## src/rtl/input_sram_loader.sv

```systemverilog
// Streams valid/ready words into the M1 and M3 input SRAMs at matching addresses,
// then holds Top's start until Top reports done, so back-to-back runs can be chained.
module input_sram_loader #(
  parameter int DATA_W = 128,
  parameter int ADDR_W = 16
) (
  input  logic              clock,
  input  logic              reset,
  input  logic              load_req,
  input  logic [ADDR_W:0]   word_count,
  input  logic              s_valid,
  input  logic [DATA_W-1:0] s_data,
  output logic              s_ready,
  output logic              M1_WriteEnable,
  output logic [ADDR_W-1:0] M1_WriteAddress,
  output logic [DATA_W-1:0] M1_WriteBus,
  output logic              M3_WriteEnable,
  output logic [ADDR_W-1:0] M3_WriteAddress,
  output logic [DATA_W-1:0] M3_WriteBus,
  output logic              top_start,
  input  logic              top_done,
  output logic              busy,
  output logic              load_done,
  output logic [ADDR_W:0]   words_loaded
);

  typedef enum logic [1:0] {IDLE, LOAD, FLUSH, ARMED} state_t;

  localparam logic [ADDR_W:0]   CAP      = {1'b1, {ADDR_W{1'b0}}};
  localparam logic [ADDR_W:0]   WL_ONE   = {{ADDR_W{1'b0}}, 1'b1};
  localparam logic [ADDR_W-1:0] ADDR_ONE = {{(ADDR_W-1){1'b0}}, 1'b1};

  state_t              state_q, state_d;
  logic [ADDR_W:0]     cnt_q, cnt_d;
  logic [ADDR_W-1:0]   addr_q, addr_d;
  logic [ADDR_W:0]     wl_q, wl_d;
  logic                we_q, we_d;
  logic [ADDR_W-1:0]   wa_q, wa_d;
  logic [DATA_W-1:0]   wd_q, wd_d;
  logic                done_q, done_d;
  logic [ADDR_W:0]     cnt_clamped;
  logic [ADDR_W:0]     wl_inc;

  // Requests beyond SRAM capacity are clamped so the address never wraps.
  assign cnt_clamped = (word_count > CAP) ? CAP : word_count;
  assign wl_inc      = wl_q + WL_ONE;

  always_comb begin
    state_d = state_q;
    cnt_d   = cnt_q;
    addr_d  = addr_q;
    wl_d    = wl_q;
    we_d    = 1'b0;
    wa_d    = wa_q;
    wd_d    = wd_q;
    done_d  = 1'b0;
    case (state_q)
      IDLE: begin
        if (load_req) begin
          cnt_d  = cnt_clamped;
          addr_d = '0;
          wl_d   = '0;
          if (cnt_clamped == '0) begin
            state_d = ARMED;
            done_d  = 1'b1;
          end else begin
            state_d = LOAD;
          end
        end
      end
      LOAD: begin
        if (s_valid) begin
          we_d   = 1'b1;
          wa_d   = addr_q;
          wd_d   = s_data;
          addr_d = addr_q + ADDR_ONE;
          wl_d   = wl_inc;
          // Final word: its write lands in FLUSH, alongside the done pulse.
          if (wl_inc == cnt_q) begin
            state_d = FLUSH;
            done_d  = 1'b1;
          end
        end
      end
      FLUSH: state_d = ARMED;
      ARMED: begin
        if (top_done) state_d = IDLE;
      end
      default: state_d = IDLE;
    endcase
  end

  always_ff @(posedge clock or posedge reset) begin
    if (reset) begin
      state_q <= IDLE;
      cnt_q   <= '0;
      addr_q  <= '0;
      wl_q    <= '0;
      we_q    <= 1'b0;
      wa_q    <= '0;
      wd_q    <= '0;
      done_q  <= 1'b0;
    end else begin
      state_q <= state_d;
      cnt_q   <= cnt_d;
      addr_q  <= addr_d;
      wl_q    <= wl_d;
      we_q    <= we_d;
      wa_q    <= wa_d;
      wd_q    <= wd_d;
      done_q  <= done_d;
    end
  end

  assign s_ready         = (state_q == LOAD);
  assign busy            = (state_q != IDLE);
  assign top_start       = (state_q == ARMED);
  assign load_done       = done_q;
  assign words_loaded    = wl_q;
  assign M1_WriteEnable  = we_q;
  assign M1_WriteAddress = wa_q;
  assign M1_WriteBus     = wd_q;
  assign M3_WriteEnable  = we_q;
  assign M3_WriteAddress = wa_q;
  assign M3_WriteBus     = wd_q;

endmodule

```

## config.mk

```make
export PLATFORM = ihp-sg13g2
export DESIGN_NAME = input_sram_loader
export DESIGN_NICKNAME = d
export VERILOG_FILES = /design/src/rtl/input_sram_loader.sv
export SDC_FILE = /design/constraint.sdc
export NUM_CORES = 1
export LEC_CHECK = 0
export ABC_CLOCK_PERIOD_IN_PS = 9800
export BUFFER_PORTS_ARGS = -buffer_cell sg13g2_buf_2
export CORE_MARGIN = 24
export CORE_UTILIZATION = 40
export CTS_CLUSTER_SIZE = 4
export DETAILED_ROUTE_END_ITERATION = 16
export PLACE_DENSITY = 0.81
export SLEW_MARGIN = 25
export SYNTH_ARGS = -nofsm -noshare
export SYNTH_HDL_FRONTEND = slang
export SYNTH_SLANG_ARGS = --single-unit
```

## constraint.sdc

```tcl
create_clock -name clock -period 9.8 [get_ports clock]
set_clock_uncertainty 0.1 [all_clocks]
set_input_delay 1.96 -clock clock [delete_from_list [all_inputs] [get_ports clock]]
set_output_delay 1.96 -clock clock [all_outputs]
set_load 0.02 [all_outputs]
```

==> summary.md, run 1 <==
| Metric | Value |
|---|---|
| TNS Setup | 0 ns |
| Max Slew Vio Count | 0 |
| Cell Area, Synth | 16400 µm² |
| Drt total wl | 43200 µm |
| Pleak | 1340 nW |
| Clk pin slew, worst setup/hold paths | 0.03 ns |
| CTS root buf | buf_8 |
| Die width | 251 µm |
| H-tree depth | 5 |
| Largest net degree at the start of global routing | 17 |
| HP Class | reg2reg |
| Final antenna-violating net count | 0 |
| WL per Instance | 36.1 µm |
| Fin cells | 1197 |
| Critical Path RT | 9.94 ns |
| Min Tclk post-route | 3.79 ns |
| Vias in the first global route | 7174 |
| Final Hold Fails | 0 |
| Most frequent cells in the layout | buf_2, dfrbpq_1, mux2_1 |
| Syn nets | 949 |
| Synthesized instance count | 799 |
| Highest Clock Rate | 264 MHz |
| Grt ovf | 0 |
| Synth warn | 1 |
| Total vias in the final route | 6805 |
| Global-route wire length before repair | 60200 µm |
| WL Metal3 | 18700 µm |
| # port buffers | 460 |
| Io pins | 461 |
| Wl on Metal2 | 24100 µm |
| Drt drc | 0 |
| Final HPWL DP | 36200 µm |
| PwrDens | 122 nW/µm² |
| Pins over their fanout limit | 1 |
| Global Route Usage Sum | 0.0857 |
| Post-CTS Setup Repair Bufs | 0 |
| Synth Area per Inst | 20.6 µm² |
| Max_cap viols | 0 |
| Nets | 1343 |
| First-pass detailed-route iteration total | 4 |
| FP Rows | 52 |
| Placer Congestion | 0.614 |
| Final setup violating endpoints | 0 |
| Mean number of vias per cell | 5.69 |
| Core area | 39800 µm² |
| Initial antenna violation count | 0 |
| Synthesized flop and latch total | 198 |
| Cts hold-fix bufs | 0 |
| Commonest non-fill, non-tap cell in the layout | buf_2 |
| Critical Path AT | 3.94 ns |
| Max VDD drop | 0.00133 V |
| # diodes | 0 |
| Clock Path Buffers | 3 |
| CTS Buf Count | 49 |
| CP max FO | 8 |
| Sink Count | 198 |
| Worst setup EP type | flop |
| Area grow syn2layout | 29.1% |
| Failing checks | fanout limit |
| Starting density of the core | 0.413 |
| Iter 0 DRT Violations | 260 |
| Max transition margin | 0.862 |
| Placed instance count | 1142 |
| Final period util | 0.387 |
| Share of cells above drive strength 1 | 0.432 |
| Die Ht | 251 µm |
| Top Metal Used | Metal4 |
| Unique cell type count in the Yosys netlist | 30 |
| Num tapcells | 0 |
| Primary FF master, synth | dfrbpq_1 |
| Critical Path Start Type | input port |
| Setup CP Type | in2reg |
| Clk Latency, worst-skew pair | 0.37 ns |
| Metal4 wire len | 348 µm |
| RSZ-0062 raised after global routing | no |
| Post-cts resize count | 0 |
| Slew @ Worst Pin | 0.345 ns |
| Clock tree from TritonCTS | done |
| Status | complete, but fails checks |
| Sequential-to-total area share from yosys stat | 0.591 |
| Die Area | 62800 µm² |
-- registers in the layout, indices dropped and copies added, names as in the netlist --
name,count
M1_WriteBus,128
words_loaded,17
M1_WriteAddress,16
state_q,2
addr_q,16
cnt_q,17
M1_WriteEnable,1
load_done,1
-- cells by family after synthesis --
logic type,after synthesis,share of synthesized area
AOI/OAI and AO/OA,70,0.0422
xor gates and xnor gates,30,0.0265
muxes,150,0.166
DFF,198,0.591
buffers and inverters,210,0.0956
and+or+nand+nor,141,0.0794
-- per-layer routing --
metal	track usage	vias to the layer above
Metal1	-	3532
Metal2	0.217	3207
Metal3	0.134	66
Metal4	0.000346	0
Metal5	0	-
-- critical path: stages --
cell and delay [ns]:
buf_2 0.07, nand2_1 0.07, inv_1 0.05, buf_1 0.20, buf_1 0.22, buf_1 0.20, buf_1 0.25, buf_1 0.25
buf_1 0.23, buf_1 0.23, mux2_1 0.20
-- per-stage QoR --
stage / utilization / cell area [µm²] / total power [mW] / hold slack, ns / worst slack (ns)
detailed placement: 0.494 / 19700 / 1.86 / 0.192 / 5.64
global placement: 0.494 / 19700 / 1.85 / 0.184 / 5.73
CTS: 0.532 / 21200 / 2.60 / 0.200 / 6.04
finish: 0.532 / 21200 / 2.59 / 0.198 / 6.01
floorplan: - / 16400 / 1.67 / 0.170 / 4.17
global route: 0.532 / 21200 / 2.67 / 0.221 / 5.88
-- cell usage after synthesis (11+ instances only) --
cell	n	area, µm²
buf_2	16	145
xor2_1	14	203
a22oi_1	11	119
buf_1	168	1220
nand2_1	28	203
nor2_1	30	218
inv_1	22	120
xnor2_1	16	232
dfrbpq_1	198	9700
nand3_1	18	163
o21ai_1	40	363
mux2_1	149	2700
-- power by group --
| group | internal (mW) | switching [mW] |
|---|---|---|
| sequential | 1.26 | 0.0783 |
| clock | 0.486 | 0.245 |
| combinational | 0.228 | 0.284 |
-- path summary, 6_finish.rpt --
path / to / startpoint / slack [ns] / cells past startpoint
setup / recovery: M1_WriteBus[67] / s_valid / 6.01 / 11
hold / removal: cnt_q[5] / cnt_q[5] / 0.20 / 2
setup reg to reg: M1_WriteBus[67] / state_q[0] / 7.23 / 11
hold reg to reg: cnt_q[5] / cnt_q[5] / 0.20 / 2
max in group asynchronous: addr_q[14] / reset / 6.56 / 7
min in group asynchronous: M1_WriteBus[87] / reset / 1.73 / 2
-- final cells by class --
class / instances / area (µm²)
Multi-Input combinational cell: 391 / 5160
Clock inverter: 6 / 32.7
Timing Repair Buffer: 531 / 4690
Clock buffer: 49 / 1500
Inverter: 22 / 120
Sequential cell: 198 / 9700
Fill cell: 2084 / 18600
Note: power is estimated with default switching activity, not from simulation.
==> inputs of run 2 (changes only) <==
ABC_CLOCK_PERIOD_IN_PS = 3900   (was 9800)
clock period = 3.9 ns   (was 9.8 ns; I/O delays follow)
==> summary.md, run 2 (synthesis gave the netlist of run 1 again) <==
| Metric | Value |
|---|---|
| Status | complete, but fails checks (unchanged) |
| Failing checks | fanout limit (unchanged) |
| Routing usage on Metal2 | 0.210 (was 0.217) |
| Final HPWL DP | 35700 µm (was 36200 µm) |
| GR Layer Usage Metal4 | 0.00159 (was 0.000346) |
| Max VDD drop | 0.00357 V (was 0.00133 V) |
| RSZ-0062 raised after global routing | no (unchanged) |
| Fin Hold WS | 0.197 ns (was 0.198 ns) |
| Highest Clock Rate | 516 MHz |
| Clock tree from TritonCTS | done (unchanged) |
| Post-cts resize count | 0 (unchanged) |
| Share of cells above drive strength 1 | 0.433 (was 0.432) |
| HP Class | reg2reg (unchanged) |
| Global Route Usage Sum | 0.0850 (was 0.0857) |
| Setup CP Type | in2reg (unchanged) |
| Core area | 39800 µm² (unchanged) |
| Num tapcells | 0 (unchanged) |
| Nets | 1345 (was 1343) |
| Min Tclk post-route | 1.94 ns |
| Iter 0 DRT Violations | 243 (was 260) |
| GRT Metal3 Usage | 0.136 (was 0.134) |
| Worst R2R Setup Slack | 2.00 ns (was 7.23 ns) |
| Drt drc | 0 (unchanged) |
| Critical Path AT | 2.09 ns (was 3.94 ns) |
| Placed Area | 19700 µm² (about the same) |
| Clk pin slew, worst setup/hold paths | 0.03 ns (about the same) |
| CP max FO | 8 (unchanged) |
| Final Hold Fails | 0 (unchanged) |
| CP top delay family | buffers and inverters (unchanged) |
| Max transition margin | 0.863 (was 0.862) |
| Crit path from | s_valid (unchanged) |
| Cts hold-fix bufs | 0 (unchanged) |
| CP Buf/Inv Count | 6 (was 9) |
| Pleak | 1340 nW (about the same) |
| RR Startpoint | state_q[0] (unchanged) |
| Commonest non-fill, non-tap cell in the layout | buf_2 (unchanged) |
| CTS Buf Count | 49 (unchanged) |
| H-tree depth | 5 (unchanged) |
| Slew @ Worst Pin | 0.344 ns (was 0.345 ns) |
| FP Rows | 52 (unchanged) |
| Clock Path Buffers | 3 (unchanged) |
| First-pass detailed-route iteration total | 4 (unchanged) |
| Design area | 21200 µm² (about the same) |
| Post-CTS Setup Repair Bufs | 0 (unchanged) |
| Global-route wire length before repair | 59400 µm (was 60200 µm) |
| Most frequent cells in the layout | buf_2, dfrbpq_1, mux2_1 (unchanged) |
| Pre-CTS WS | 1.52 ns (was 5.64 ns) |
| GRT Max-Usage Layer | Metal2 (unchanged) |
| Clk Latency, worst-skew pair | 0.37 ns (about the same) |
| Hold wc startpoint | cnt_q[15] (was cnt_q[5]) |
| Final period util | 0.497 |
| Power Total | 6.50 mW (was 2.59 mW) |
| Io pins | 461 (unchanged) |
| WL per Instance | 35.9 µm (was 36.1 µm) |
| Placer Congestion | 0.653 (was 0.614) |
| Max_cap viols | 0 (unchanged) |
| Sink Count | 198 (unchanged) |
| Critical Path Start Type | input port (unchanged) |
| Die Ht | 251 µm (unchanged) |
| Critical path's slowest cell | buf_1 (unchanged) |
| Area grow syn2layout | 29.2% (was 29.1%) |
| Max Slew Vio Count | 0 (unchanged) |
| Final core occ | 0.533 (was 0.532) |
| CP cell instances | buf_2, nand2_1, inv_1, buf_1, buf_1, buf_1, buf_1, mux2_1 (was buf_2, nand2_1, inv_1, buf_1, buf_1, buf_1, buf_1, buf_1, buf_1, buf_1, mux2_1) |
| Total vias in the final route | 6747 (was 6805) |
| R2R Path End | M1_WriteBus[84] (was M1_WriteBus[67]) |
| Final setup violating endpoints | 0 (unchanged) |
| Die Area | 62800 µm² (unchanged) |
| Placed instance count | 1144 (was 1142) |
| Initial antenna violation count | 0 (unchanged) |
| Grt ovf | 0 (unchanged) |
| Hold path depth | 2 (unchanged) |
| Fin cells | 1199 (was 1197) |
| Largest net degree at the start of global routing | 17 (unchanged) |
| Vias in the first global route | 7073 (was 7174) |
| CTS root buf | buf_8 (unchanged) |
| Slowest stage delay, CP | 0.23 ns (was 0.25 ns) |
| # diodes | 0 (unchanged) |
| PnR worst setup slack | 1.96 ns (was 6.01 ns) |
| # port buffers | 460 (unchanged) |
| Filler Cell Count | 2076 (was 2084) |
| Pins over their fanout limit | 1 (unchanged) |
| Reg2Reg Depth | 8 (was 11) |
| Final antenna-violating net count | 0 (unchanged) |
| Critical Path RT | 4.05 ns (was 9.94 ns) |
| TNS Setup | 0 ns (unchanged) |
| Die width | 251 µm (unchanged) |
| Worst Hold Path EP | cnt_q[15] (was cnt_q[5]) |
| Max FFs per register | 128 (unchanged) |
| PwrDens | 306 nW/µm² (was 122 nW/µm²) |
| CP dominant cell by count | buf_1 (unchanged) |
| Starting density of the core | 0.413 (unchanged) |
| Mean number of vias per cell | 5.63 (was 5.69) |
| Worst setup EP type | flop (unchanged) |
| Drt total wl | 43100 µm (was 43200 µm) |
[run 2: cell type report]
type,instances,area [µm²],area share
Inverter,22,122,0.00573
Sequential cell,198,9700,0.457
Clock inverter,6,32.7,0.00154
Clock buffer,49,1500,0.0709
Multi-Input combinational cell,391,5160,0.243
Timing Repair Buffer,533,4710,0.222
[run 2: worst reg2reg max path: cells and delay by family (launching register included)]
family / cells / stage delay (ns)
buffers and inverters: 5 / 0.96
and+or+nand+nor: 2 / 0.26
DFF: 1 / 0.25
muxes: 1 / 0.21
[run 2: how the worst max path moves through the flow]
stage                     slack, ns  cells after the start                  to
after floorplan                1.11                      1  M1_WriteAddress[0]
after global placement         1.55                      8     M1_WriteBus[86]
after detailed placement       1.52                      8     M1_WriteBus[56]
after CTS                      1.91                      8     M1_WriteBus[62]
after global routing           1.79                      8     M1_WriteBus[60]
final                          1.96                      8     M1_WriteBus[84]
[run 2: routing by layer]
layer / wire, µm / share of wire
Metal2: 23000 / 0.53
Metal3: 19400 / 0.45
Metal4: 590 / 0.014
Metal5: 10 / 0.00023
[run 2: where the power goes]
group          total [mW]  switching [mW]  internal (mW)
Sequential           3.37           0.196           3.17
Clock                1.84           0.613           1.22
Combinational        1.29           0.716          0.573
==> inputs of run 3 (changes only) <==
ABC_CLOCK_PERIOD_IN_PS = 1850   (was 3900)
clock period = 1.85 ns   (was 3.9 ns; I/O delays follow)
==> summary.md, run 3 (synthesis gave the netlist of run 1 again) <==
| Metric | Value |
|---|---|
| Status | complete, but fails checks (unchanged) |
| Failing checks | fanout limit (unchanged) |
| Max FFs per register | 128 (unchanged) |
| Vias in the first global route | 7366 (was 7073) |
| Clock Path Buffers | 3 (unchanged) |
| Max transition margin | 0.864 (was 0.863) |
| CP cell instances | nand4_1, nor4_2, mux2_1, nand3_1, a221oi_1, a21o_1 (was buf_2, nand2_1, inv_1, buf_1, buf_1, buf_1, buf_1, mux2_1) |
| Final setup violating endpoints | 0 (unchanged) |
| Max_cap viols | 0 (unchanged) |
| Share of cells above drive strength 1 | 0.433 (about the same) |
| Core area | 39800 µm² (unchanged) |
| Highest Clock Rate | 594 MHz |
| Clk pin slew, worst setup/hold paths | 0.03 ns (about the same) |
| Critical Path AT | 1.83 ns (was 2.09 ns) |
| Drt drc | 0 (unchanged) |
| Critical path's slowest cell | a221oi_1 (was buf_1) |
| Die Ht | 251 µm (unchanged) |
| Critical Path RT | 2.00 ns (was 4.05 ns) |
| Placed Area | 19900 µm² (was 19700 µm²) |
| GR Layer Usage Metal4 | 0 (was 0.00159) |
| TNS Setup | 0 ns (unchanged) |
| CTS Buf Count | 49 (unchanged) |
| Hold path depth | 2 (unchanged) |
| CP Buf/Inv Count | 0 (was 6) |
| Nets | 1365 (was 1345) |
| Design area | 21400 µm² (was 21200 µm²) |
| Commonest non-fill, non-tap cell in the layout | buf_2 (unchanged) |
| WL per Instance | 36.6 µm (was 35.9 µm) |
| Slew @ Worst Pin | 0.342 ns (was 0.344 ns) |
| Worst Hold Path EP | state_q[0] (was cnt_q[15]) |
| Worst setup EP type | flop (unchanged) |
| Final HPWL DP | 36800 µm (was 35700 µm) |
| Iter 0 DRT Violations | 395 (was 243) |
| Sink Count | 198 (unchanged) |
| CP max FO | 7 (was 8) |
| Clk Latency, worst-skew pair | 0.37 ns (about the same) |
| R2R Path End | load_done (was M1_WriteBus[84]) |
| GRT Max-Usage Layer | Metal2 (unchanged) |
| Initial antenna violation count | 0 (unchanged) |
| Clock tree from TritonCTS | done (unchanged) |
| RSZ-0062 raised after global routing | no (unchanged) |
| Max Slew Vio Count | 0 (unchanged) |
| Reg2Reg Depth | 6 (was 8) |
| # port buffers | 460 (unchanged) |
| H-tree depth | 5 (unchanged) |
| Grt ovf | 0 (unchanged) |
| Area grow syn2layout | 30.4% (was 29.2%) |
| PwrDens | 643 nW/µm² (was 306 nW/µm²) |
| # diodes | 0 (unchanged) |
| WL Metal3 | 19100 µm (was 19400 µm) |
| Wl on Metal2 | 24600 µm (was 23000 µm) |
| FP Rows | 52 (unchanged) |
| Critical Path Start Type | flop (was input port) |
| Mean number of vias per cell | 5.79 (was 5.63) |
| Worst R2R Setup Slack | 0.17 ns (was 2.00 ns) |
| Hold wc startpoint | top_done (was cnt_q[15]) |
| Setup CP Type | reg2reg (was in2reg) |
| GRT Metal3 Usage | 0.134 (was 0.136) |
| Placer Congestion | 0.631 (was 0.653) |
| Largest net degree at the start of global routing | 17 (unchanged) |
| Global Route Usage Sum | 0.0884 (was 0.0850) |
| CP top delay family | simple AND/OR/NAND/NOR gates (was buffers and inverters) |
| Drt total wl | 44600 µm (was 43100 µm) |
| Die width | 251 µm (unchanged) |
| HP Class | in2reg (was reg2reg) |
| Pins over their fanout limit | 1 (unchanged) |
| Io pins | 461 (unchanged) |
| Metal4 wire len | 912 µm (was 590 µm) |
| Min Tclk post-route | 1.68 ns |
| WP depth | 6 (was 8) |
| Post-CTS Setup Repair Bufs | 0 (unchanged) |
| Total vias in the final route | 7058 (was 6747) |
| Slowest stage delay, CP | 0.28 ns (was 0.23 ns) |
| First-pass detailed-route iteration total | 4 (unchanged) |
| Global-route wire length before repair | 61900 µm (was 59400 µm) |
| Most frequent cells in the layout | buf_2, dfrbpq_1, mux2_1 (unchanged) |
| Num tapcells | 0 (unchanged) |
| Routing usage on Metal2 | 0.230 (was 0.210) |
| CTS root buf | buf_8 (unchanged) |
| Die Area | 62800 µm² (unchanged) |
| Pleak | 1330 nW (was 1340 nW) |
| Max VDD drop | 0.0132 V (was 0.00357 V) |
| Final Hold Fails | 0 (unchanged) |
| Final period util | 0.910 |
| RR Startpoint | words_loaded[10] (was state_q[0]) |
| Starting density of the core | 0.413 (unchanged) |
| Final antenna-violating net count | 0 (unchanged) |
-- run 3: layout make-up --
cell class	instances	area (µm²)
Clock buffer	49	1500
Clock inverter	6	32.7
Fill cell	2069	18400
Inverter	22	125
Multi-Input combinational cell	391	5160
Sequential cell	198	9700
Timing Repair Buffer	553	4900
-- run 3: where the power goes --
group          switching (mW)  internal, mW
registers               0.405          6.69
logic                    1.54          1.23
clock network            1.34          2.58
total                    3.29          10.5
-- run 3: worst register-to-register path, stage by stage, from the launching register on --
cell      delay, ns
dfrbpq_1       0.27
nand4_1        0.21
nor4_2         0.27
mux2_1         0.17
nand3_1        0.09
a221oi_1       0.28
a21o_1         0.17
-- run 3: through the flow --
step | worst slack, ns | power, mW | util | hold slack [ns] | instances
2_1_floorplan | 0.245 | 8.80 | - | 0.170 | 799
3_3_place_gp | 0.246 | 9.85 | 0.499 | 0.185 | 1163
3_5_place_dp | 0.166 | 9.92 | 0.499 | 0.192 | 1163
4_1_cts | 0.183 | 13.8 | 0.538 | 0.0327 | 1218
5_1_grt | 0.0128 | 14.3 | 0.538 | 0.00169 | 1219
6_report | 0.166 | 13.8 | 0.538 | 0.0533 | 1219
-- run 3: how the worst max path moves through the flow --
stage | slack, ns | end | start
2_1_floorplan | 0.25 | addr_q[15] | load_req
3_3_place_gp | 0.25 | cnt_q[9] | word_count[12]
3_5_place_dp | 0.17 | addr_q[15] | load_req
4_1_cts | 0.18 | load_done | words_loaded[10]
5_1_grt | 0.01 | load_done | words_loaded[6]
6_report | 0.17 | load_done | words_loaded[10]
-- run 3: routing by layer --
metal	share of wire	up-vias
Metal1	-	3570
Metal2	0.55	3347
Metal3	0.43	141
Metal4	0.020	0
Metal5	0	-
-- run 3: what timing repair did --
action / 4_1_cts / 5_1_grt
resized for setup: 0 / 0
hold buffers: 0 / 1
hold endpoints to repair: 0 / 1
